## src/rtl/sample_ctrl.sv

```systemverilog
// sample_ctrl: capture/readout sequencer for the sample memory.
// Idle streams samples into the ring buffer; a trigger writes delayCount+1
// more samples, then reads readCount+1 words back through a send/busy
// handshake. Optional macro SAMPLE_CTRL_ABORT_EN adds an abort input that
// returns the sequencer to IDLE on the next edge.
module sample_ctrl #(
    parameter int COUNT_W = 16
) (
    input  logic        clock,
    input  logic        reset,
    input  logic        validIn,
    input  logic [31:0] dataIn,
    input  logic        run,
    input  logic        wrSize,
    input  logic [31:0] configData,
    input  logic        busy,
    output logic        send,
    output logic [31:0] dataOut,
    output logic [31:0] memoryIn,
    input  logic [31:0] memoryOut,
    output logic        memoryWrite,
    output logic        memoryRead,
`ifdef SAMPLE_CTRL_ABORT_EN
    input  logic        abort,
`endif
    output logic        armed
);
    typedef enum logic [2:0] {IDLE, DELAY, READ, RWAIT, LOAD, XMIT} state_t;

    state_t state, state_nx;
    logic [COUNT_W-1:0] counter, counter_nx, delay_count, read_count;
    logic kill, capture;

`ifdef SAMPLE_CTRL_ABORT_EN
    assign kill = abort;
`else
    assign kill = 1'b0;
`endif

    assign capture = (state == IDLE) || (state == DELAY);
    assign armed = (state == IDLE);

    // Next-state and sample/word counter; send high marks the first XMIT
    // cycle, which is taken unconditionally so the transmitter can raise busy.
    always_comb begin
        state_nx = state;
        counter_nx = counter;
        case (state)
            IDLE: begin
                counter_nx = '0;
                if (run) state_nx = DELAY;
            end
            DELAY: if (validIn) begin
                if (counter == delay_count) begin
                    state_nx = READ;
                    counter_nx = '0;
                end else begin
                    counter_nx = counter + 1'b1;
                end
            end
            READ: state_nx = RWAIT;
            RWAIT: state_nx = LOAD;
            LOAD: state_nx = XMIT;
            XMIT: if (!send && !busy) begin
                if (counter == read_count) begin
                    state_nx = IDLE;
                end else begin
                    state_nx = READ;
                    counter_nx = counter + 1'b1;
                end
            end
            default: state_nx = IDLE;
        endcase
        if (kill) begin
            state_nx = IDLE;
            counter_nx = '0;
        end
    end

    // State and counter registers.
    always_ff @(posedge clock or posedge reset) begin
        if (reset) begin
            state <= IDLE;
            counter <= '0;
        end else begin
            state <= state_nx;
            counter <= counter_nx;
        end
    end

    // Count registers, loadable only while waiting for a trigger.
    always_ff @(posedge clock or posedge reset) begin
        if (reset) begin
            delay_count <= '0;
            read_count <= '0;
        end else if (wrSize && state == IDLE) begin
            delay_count <= configData[16 +: COUNT_W];
            read_count <= configData[0 +: COUNT_W];
        end
    end

    // Registered memory/transmitter strobes; dataOut holds between loads.
    always_ff @(posedge clock or posedge reset) begin
        if (reset) begin
            memoryWrite <= 1'b0;
            memoryIn <= '0;
            memoryRead <= 1'b0;
            send <= 1'b0;
            dataOut <= '0;
        end else begin
            memoryWrite <= !kill && capture && validIn;
            if (capture) memoryIn <= dataIn;
            memoryRead <= !kill && (state == READ);
            send <= !kill && (state == LOAD);
            if (state == LOAD) dataOut <= memoryOut;
        end
    end
endmodule

```

## config.mk

```make
export PLATFORM = asap7
export DESIGN_NAME = sample_ctrl
export DESIGN_NICKNAME = d
export VERILOG_FILES = /design/src/rtl/sample_ctrl.sv
export SDC_FILE = /design/constraint.sdc
export NUM_CORES = 1
export LEC_CHECK = 0
export ABC_AREA = 1
export BUFFER_PORTS_ARGS = -buffer_cell BUFx4_ASAP7_75t_R
export CAP_MARGIN = 20
export CORE_MARGIN = 0.75
export CORE_UTILIZATION = 55
export CORNER = BC
export CTS_CLUSTER_SIZE = 24
export DETAILED_ROUTE_END_ITERATION = 10
export PLACE_DENSITY_LB_ADDON = 0.08
export SLEW_MARGIN = 5
export SYNTH_ARGS = -nofsm -noshare
export SYNTH_HDL_FRONTEND = slang
export SYNTH_SLANG_ARGS = --single-unit
```

## constraint.sdc

```tcl
# times in ps, capacitances in fF
create_clock -name clock -period 286 [get_ports clock]
set_clock_uncertainty 15 [all_clocks]
set_input_delay 14.3 -clock clock [delete_from_list [all_inputs] [get_ports clock]]
set_output_delay 14.3 -clock clock [all_outputs]
set_load 2 [all_outputs]
```

After elaboration in Yosys (flattened, before gate mapping). Index checks and enable logic that the tools add are counted.

Flip-flop bits (word level): 118. Input bits: 102. Output and inout port bits: 68. Word-level logic and storage cells: 43.

Add/subtract/negate cells: 1. Equal/unequal tests: 12. Multiplexer cells: 11. Reduce and logical (&&, ||, !) cells: 10.

Operators with widths (number): $mux 16 (4); $pmux 16 s3 (1); $eq 16x16->1 (2); $pmux 3 s6 (1); $add 16x1->16 const B (1); $mux 3 (4); $ne 2x2->1 const B (4); $reduce_and 4->1 (2); $eq 3x2->1 const B (2); $eq 3x3->1 const B (2); $eq 3x1->1 const B (1); $logic_and 1x1->1 (3); $logic_not 3->1 (1); $reduce_bool 3->1 (1); $logic_not 1->1 (2); $mux 2 (1); $ne 2x1->1 const B (1); $logic_or 1x1->1 (1).

Logic depth before layout (Yosys ltp). Gate-level depths: netlist of the first run.

Word-level depth: 4. Gate-level depth with buffers: 11. Mapped depth without buffers: 8.

Least setup slack after synthesis of the first run. OpenSTA, ideal clock, no wires.

Kind: reg-to-reg. Start: register counter[10]. End: register counter[0]. Setup time: 15.0 ps. Arrival: 187.5 ps. Data required time: 256.0 ps. Slack: 68.5 ps. Stages on the path, launching flop included: 11. Buffers on the path: 2. Period minus slack after synthesis: 217.5 ps. Cell sequence: DFFASRHQNx1 -> XOR2x2 -> INVx1 -> NAND2x1 -> NOR2x1 -> NAND2x1 -> OAI21x1 -> AO21x1 -> BUFx6f -> BUFx12f -> OAI21x1.

Word-level cells in the longest chain between the ends: 4. Elaborated cells on any way between the ends: 7. Those cells by class: 3 x eq/ne; 3 x mux; 1 x reduce/logical.

Ends and longest elaborated chain: start: declaration (line 31) `logic [COUNT_W-1:0] counter, counter_nx, delay_count, read_count;`; start signal: assignment (line 87) `counter <= counter_nx;`; $eq 16x16->1 (line 54) `if (counter == delay_count) begin`; $mux 16 (line 54); $mux 16 (line 53) `DELAY: if (validIn) begin`; $pmux 16 s3 (line 48) `case (state)`.

Several ways; a longest one is shown, not always the timed one. The select of a mux whose other input is x is not followed. A chain may end at the register's enable or synchronous reset.

Worst setup path after layout of the first run.
Start: register state[1]. End: register memoryIn[12].

Word-level cells in the longest chain between the ends: 2. Elaborated cells on any way between the ends: 3. Those cells by class: 1 x eq/ne; 2 x reduce/logical.

Ends and longest elaborated chain: start: declaration (line 30) `state_t state, state_nx;`; start signal: assignment (line 86) `state <= state_nx;`; $eq 3x1->1 or $logic_not 3->1 (tied branches) (line 40) `assign capture = (state == IDLE) || (state == DELAY);`; $logic_or 1x1->1 * (line 40); end signal: assignment (line 112) `if (capture) memoryIn <= dataIn;`; end: declaration (line 19) `output logic [31:0] memoryIn,`.

Mark *: on every way between the ends. The rest lies on a longest branch, timed or not.

==> run metrics, run 1 <==
Wirelength per Cell 1.926 µm; sequential share of the synthesized area 47.45%; total routed wirelength 2772 µm; Detailed Place HPWL 1403 µm; first-pass detailed-route iteration total 4; kind of critical path register to register; clock latency on the worst-skew pair 62 ps; row count 48; most frequent cells after synthesis 118 x DFFASRHQNx1, 98 x INVx1, 81 x NAND2x1, 77 x AO21x1, 61 x NOR2x1; worst r2r src state[1]; vias in the first global route 7629; syn_area_per_cell 0.1418 µm²; area grow syn2layout 59.25%; setup violators final 0; top-area cell type share of the netlist area 47.45%; endpoints failing hold 0; Die Y 14.59 µm; Final period util 89.31%; core area 169.4 µm²; arrival time worst endpoint 286 ps; routability cong. 0.5840; critical path buffer and inverter count 4; Reg clk slew, reported paths 11 ps; slew margin rel. 66.22%; Mapped Cells 665; Inst Count DP 1022; Slowest-stage cell, CP DFFASRHQNx1; FFs w/ async S/R, synth 100.0%; max frequency 3915 MHz; Max Slew Vio Count 0; Num CTS Buffers 17; Slew @ Worst Pin 108.1 ps; die width 14.59 µm; Post-Synthesis Cell Area 94.27 µm²; Top FF cell, synth DFFASRHQNx1; status complete, no violations; cell with the most instances after synthesis DFFASRHQNx1; Die Area 212.9 µm²; proportion of layout cells with a drive suffix above 1 50.34%; gr usage total 12.78%; hold crit path type input port to register; CP delay by family, top buffers and inverters; setup slack on the worst flop-to-flop path 31 ps; clock buffer depth 2; post-detailed-route count of antenna-violating nets 0; # H-tree levels 4; VDD IR max 9.116 mV; first-pass GRT wire length 3487 µm; TritonCTS clock tree built; number of distinct library cells after synthesis 28; Hold Path Origin dataIn[17]; fin cells 1439; vias per cell 6.274; Setup crit end kind register; max cap viols 0; Post-route DRC 0; Syn. warnings 1; slowest stage delay, CP 60 ps; io pins 170; CTS resizes 0; largest net degree at the start of global routing 65; crit path max fanout 33; Cell Chain, Critical Path BUFx3 -> AND2x2 -> INVx1 -> BUFx3 -> AO21x1 -> BUFx2; leakage 80.42 nW; CP Data Required Time 317 ps; min Tclk post-route 255.4 ps; R2R depth 6; hold path cells 6; Root Driver BUFx4; Yosys top cell by area DFFASRHQNx1; GRT overflow 0; P per Cell Area 26980 mW/mm²; RSZ-0062 raised after global routing no; CTS Sinks 118; hold path endpoint memoryIn[17]; # port buffers 169; n_diodes 0; Reg-to-Reg End memoryIn[12]; Area contributors post-synth DFFASRHQNx1 47%, NAND2x1 7.5%, AO21x1 7.1%, NOR2x1 5.7%, OAI21x1 4.9%; Setup crit start kind register; initial core utilization 55.66%; WP depth 6; Final #Nets 1432; via count 9028; most used cell along the critical path BUFx3; First DRT Iteration DRCs 210; synthesized flop and latch total 118; TNS Setup 0 ps
[through the flow]
| stage | utilization (%) | worst slack (ps) | cell area, µm² | power, W | hold slack [ps] |
|---|---|---|---|---|---|
| 2_1_floorplan | - | 38.10 | 99.39 | 0.002459 | -0.8138 |
| 3_3_place_gp | 69.04 | 50.69 | 116.9 | 0.002826 | 18.29 |
| 3_5_place_dp | 69.04 | 47.16 | 116.9 | 0.002850 | 18.26 |
| 4_1_cts | 81.20 | 41.82 | 137.5 | 0.003821 | -35.29 |
| 5_1_grt | 88.65 | 28.17 | 150.1 | 0.004146 | 1.658 |
| 6_report | 88.65 | 30.59 | 150.1 | 0.004050 | 3.902 |
[cells by family after synthesis]
family                    after synthesis  share of synthesized area [%]
xor gates and xnor gates               41                          7.284
buffers and inverters                 139                          8.924
and+or+nand+nor                       206                          19.41
AOI/OAI and AO/OA                     160                          16.89
other                                   1                        0.04640
DFF                                   118                          47.45
[state kept, by name, summed over array words and instances (netlist names), 3 cells and up]
| name | cells |
|---|---|
| memoryIn | 32 |
| delay_count | 16 |
| dataOut | 32 |
| counter | 16 |
| read_count | 16 |
| state | 3 |
[where the power goes]
| part | internal, W | switching, W |
|---|---|---|
| registers | 0.000952 | 0.000221 |
| logic | 0.00118 | 0.000976 |
| clock network | 0.000439 | 0.000285 |
[area by class of cell]
type                    instances  area, µm²
inverters                     100      4.432
clock buffers                  22      4.316
multi-input cells             407      41.10
clock inverters                10     0.8165
fillers                       584      19.23
repair buffers                568      46.77
flip-flops and latches        118      44.73
well taps                      96      2.799
tie cells                     118      5.161
[layer usage]
layer | track usage (%) | up-vias | routed length [µm]
M1 | - | 3262 | -
M2 | 27.30 | 4778 | 796
M3 | 27.75 | 844 | 1528
M4 | 3.567 | 144 | 331
M5 | 3.802 | 0 | 115
M6 | 0 | 0 | 0
M7 | 0 | - | 0
[layout by cell type, fill, tap and decap left out, types with 3 or more instances in the layout]
| cell | instances |
|---|---|
| AND2x2 | 11 |
| AND3x1 | 43 |
| AO21x1 | 77 |
| AOI21x1 | 6 |
| BUFx10 | 16 |
| BUFx12 | 3 |
| BUFx2 | 386 |
| BUFx3 | 10 |
| BUFx4 | 170 |
| BUFx6f | 4 |
| DFFASRHQNx1 | 118 |
| INVx1 | 97 |
| INVx3 | 7 |
| NAND2x1 | 81 |
| NOR2x1 | 61 |
| OA21x2 | 36 |
| OAI21x1 | 40 |
| OR4x1 | 3 |
| TIEHIx1 | 118 |
| XNOR2x1 | 12 |
| XNOR2x2 | 13 |
| XOR2x1 | 8 |
| XOR2x2 | 8 |
[worst min-delay path, cell delays in order]
cell	delay [ps]
BUFx2	11
BUFx4	17
BUFx2	13
AND3x1	11
BUFx2	12
AO21x1	13
[worst max path at each step]
stage,startpoint,to,slack [ps]
5_1_grt,state[1],memoryIn[10],28
2_1_floorplan,reset,counter[0],38
6_report,state[1],memoryIn[12],31
4_1_cts,counter[11],state[1],42
3_5_place_dp,counter[11],counter[14],47
3_3_place_gp,counter[0],counter[10],51
[timing repair]
action	CTS	global route
hold buffers	212	173
endpoints found under the setup margin	0	0
setup buffers	0	0
endpoints found under the hold margin	136	131
Power figures use the tool's default switching activity.
==> run 2, diff against run 1 <==
--- a/config.mk
+++ b/config.mk
@@ -13,6 +13,7 @@
 export CORNER = BC
 export CTS_CLUSTER_SIZE = 24
 export DETAILED_ROUTE_END_ITERATION = 10
+export HOLD_SLACK_MARGIN = 6.0
 export PLACE_DENSITY_LB_ADDON = 0.08
 export SLEW_MARGIN = 5
 export SYNTH_ARGS = -nofsm -noshare
==> run 2 against run 1 <==
  * Worst hold slack better by 2.8 ps
  * Highest routed layer unchanged
  * Combinational power increased by 6%
  * Sequential share of layout area down 1.2 points
  * Register-to-register slack hardly changed
  * Critical path depth did not move
  * Cell area is 4.0% higher
  * Utilization is 3.6 points higher
  * Clock power up 1%
  * Worst setup slack improved by 0.55 ps
  * First-iteration DRC count fell by 10%
  * Die area is the same
  * Sequential power barely moved
==> run metrics, run 2 (synthesized netlist as in run 1, its figures left out) <==
status complete, no violations; arrival time worst endpoint 287 ps; GRT overflow 0; Setup crit start kind register; crit path max fanout 64; hold crit path type input port to register; Util after Layout 92.22%; first-pass GRT wire length 3486 µm; commonest cells after routing, fill and taps aside 469 x BUFx2, 170 x BUFx4, 118 x DFFASRHQNx1, 118 x TIEHIx1, 97 x INVx1; Max Slew Vio Count 0; TNS Setup 0 ps; CP Data Required Time 318 ps; Final period util 89.11%; clock latency on the worst-skew pair 62 ps; core area 169.4 µm²; max frequency 3924 MHz; R2R depth 6; # H-tree levels 4; Slowest-stage cell, CP DFFASRHQNx1; gr usage total 12.77%; Post-CTS Setup Bufs 0; CTS resizes 0; routability cong. 0.5840; First DRT Iteration DRCs 189; slew margin rel. 58.44%; Worst setup startpoint state[1]; Detailed Place HPWL 1403 µm; Setup crit end kind register; post-detailed-route count of antenna-violating nets 0; commonest non-fill, non-tap cell in the layout BUFx2; Hold Buf Count CTS 213; CTS Sinks 118; Final #Nets 1515; largest net degree at the start of global routing 65; crit path to delay_count[2]; setup violators final 0; TritonCTS clock tree built; Die Area 212.9 µm²; # port buffers 169; hold_ws 6.730 ps; Reg-to-Reg End delay_count[2]; kind of critical path register to register; Inst Count DP 1022; Pwr Total 0.004184 W; io pins 170; endpoints failing hold 0; Reg clk slew, reported paths 11 ps; clock buffer depth 2; fill count 484; top flop regs dataOut x32, memoryIn x32; Post-route DRC 0; proportion of layout cells with a drive suffix above 1 53.23%; n_diodes 0; total routed wirelength 3161 µm; vias in the first global route 7631; Die Y 14.59 µm; Cell Chain, Critical Path AND3x1 -> NAND2x2 -> BUFx6f -> NAND2x1 -> OA21x2 -> BUFx2; leakage 84.00 nW; max cap viols 0; RSZ-0062 raised after global routing no; Slew @ Worst Pin 133.0 ps; area grow syn2layout 65.67%; die width 14.59 µm; fin cells 1522; Root Driver BUFx4; Num CTS Buffers 17; initial core utilization 55.66%; via count 9757; worst r2r src state[1]; row count 48; Wirelength per Cell 2.077 µm; slowest stage delay, CP 60 ps; P per Cell Area 26790 mW/mm²; min Tclk post-route 254.9 ps; vias per cell 6.411; first-pass detailed-route iteration total 6; VDD IR max 9.301 mV; setup slack on the worst flop-to-flop path 31 ps
-- run 2: cell count changes in the layout (fill, tap and decap cells not counted) --
cell,delta
BUFx2,+83
-- run 2: layout make-up --
type                            count  area [µm²]  area share, %
Clock buffer                       22       4.316          2.763
Sequential cell                   118       44.73          28.64
Inverter                          100       4.432          2.838
Timing Repair Buffer              651       52.82          33.82
Tap cell                           96       2.799          1.792
Multi-Input combinational cell    407       41.10          26.32
Tie cell                          118       5.161          3.305
Clock inverter                     10      0.8165         0.5228
-- run 2: how the worst min path moves through the flow --
stage,to,slack [ps],from,cells after the start
floorplan,memoryWrite,-0.8,validIn,1
global placement,memoryWrite,18,validIn,2
detailed placement,memoryWrite,18,validIn,2
CTS,memoryIn[10],-35,dataIn[10],3
global route,state[2],7,busy,7
finish,read_count[2],7,wrSize,5
-- run 2: through the flow --
stage	instance area, µm²	setup WS, ps
after global placement	116.9	50.69
final	156.2	31.13
after detailed placement	116.9	47.16
after floorplan	99.39	38.10
after global routing	156.2	26.42
after CTS	137.6	41.82
-- run 2: report_power, final --
group | total (W) | switching, W | internal [W]
combinational | 0.00227 | 0.00103 | 0.00124
clock | 0.000734 | 0.000295 | 0.000439
sequential | 0.00118 | 0.000231 | 0.000952
-- run 2: routing by layer --
metal / vias to the layer above / global-route usage [%] / wire, µm
M7: - / 0 / 0
M6: 0 / 0 / 0
M5: 0 / 3.802 / 118
M4: 157 / 3.567 / 365
M3: 992 / 27.69 / 1810
M2: 5177 / 27.32 / 866
M1: 3431 / - / -
-- run 2: worst max-delay path, delay by kind of cell, from the launching register on --
kind | cells | cell delay (ps)
flip-flops | 1 | 60
AND/OR/NAND/NOR | 3 | 70
buffers and inverters | 2 | 42
AO/OA/AOI/OAI | 1 | 19
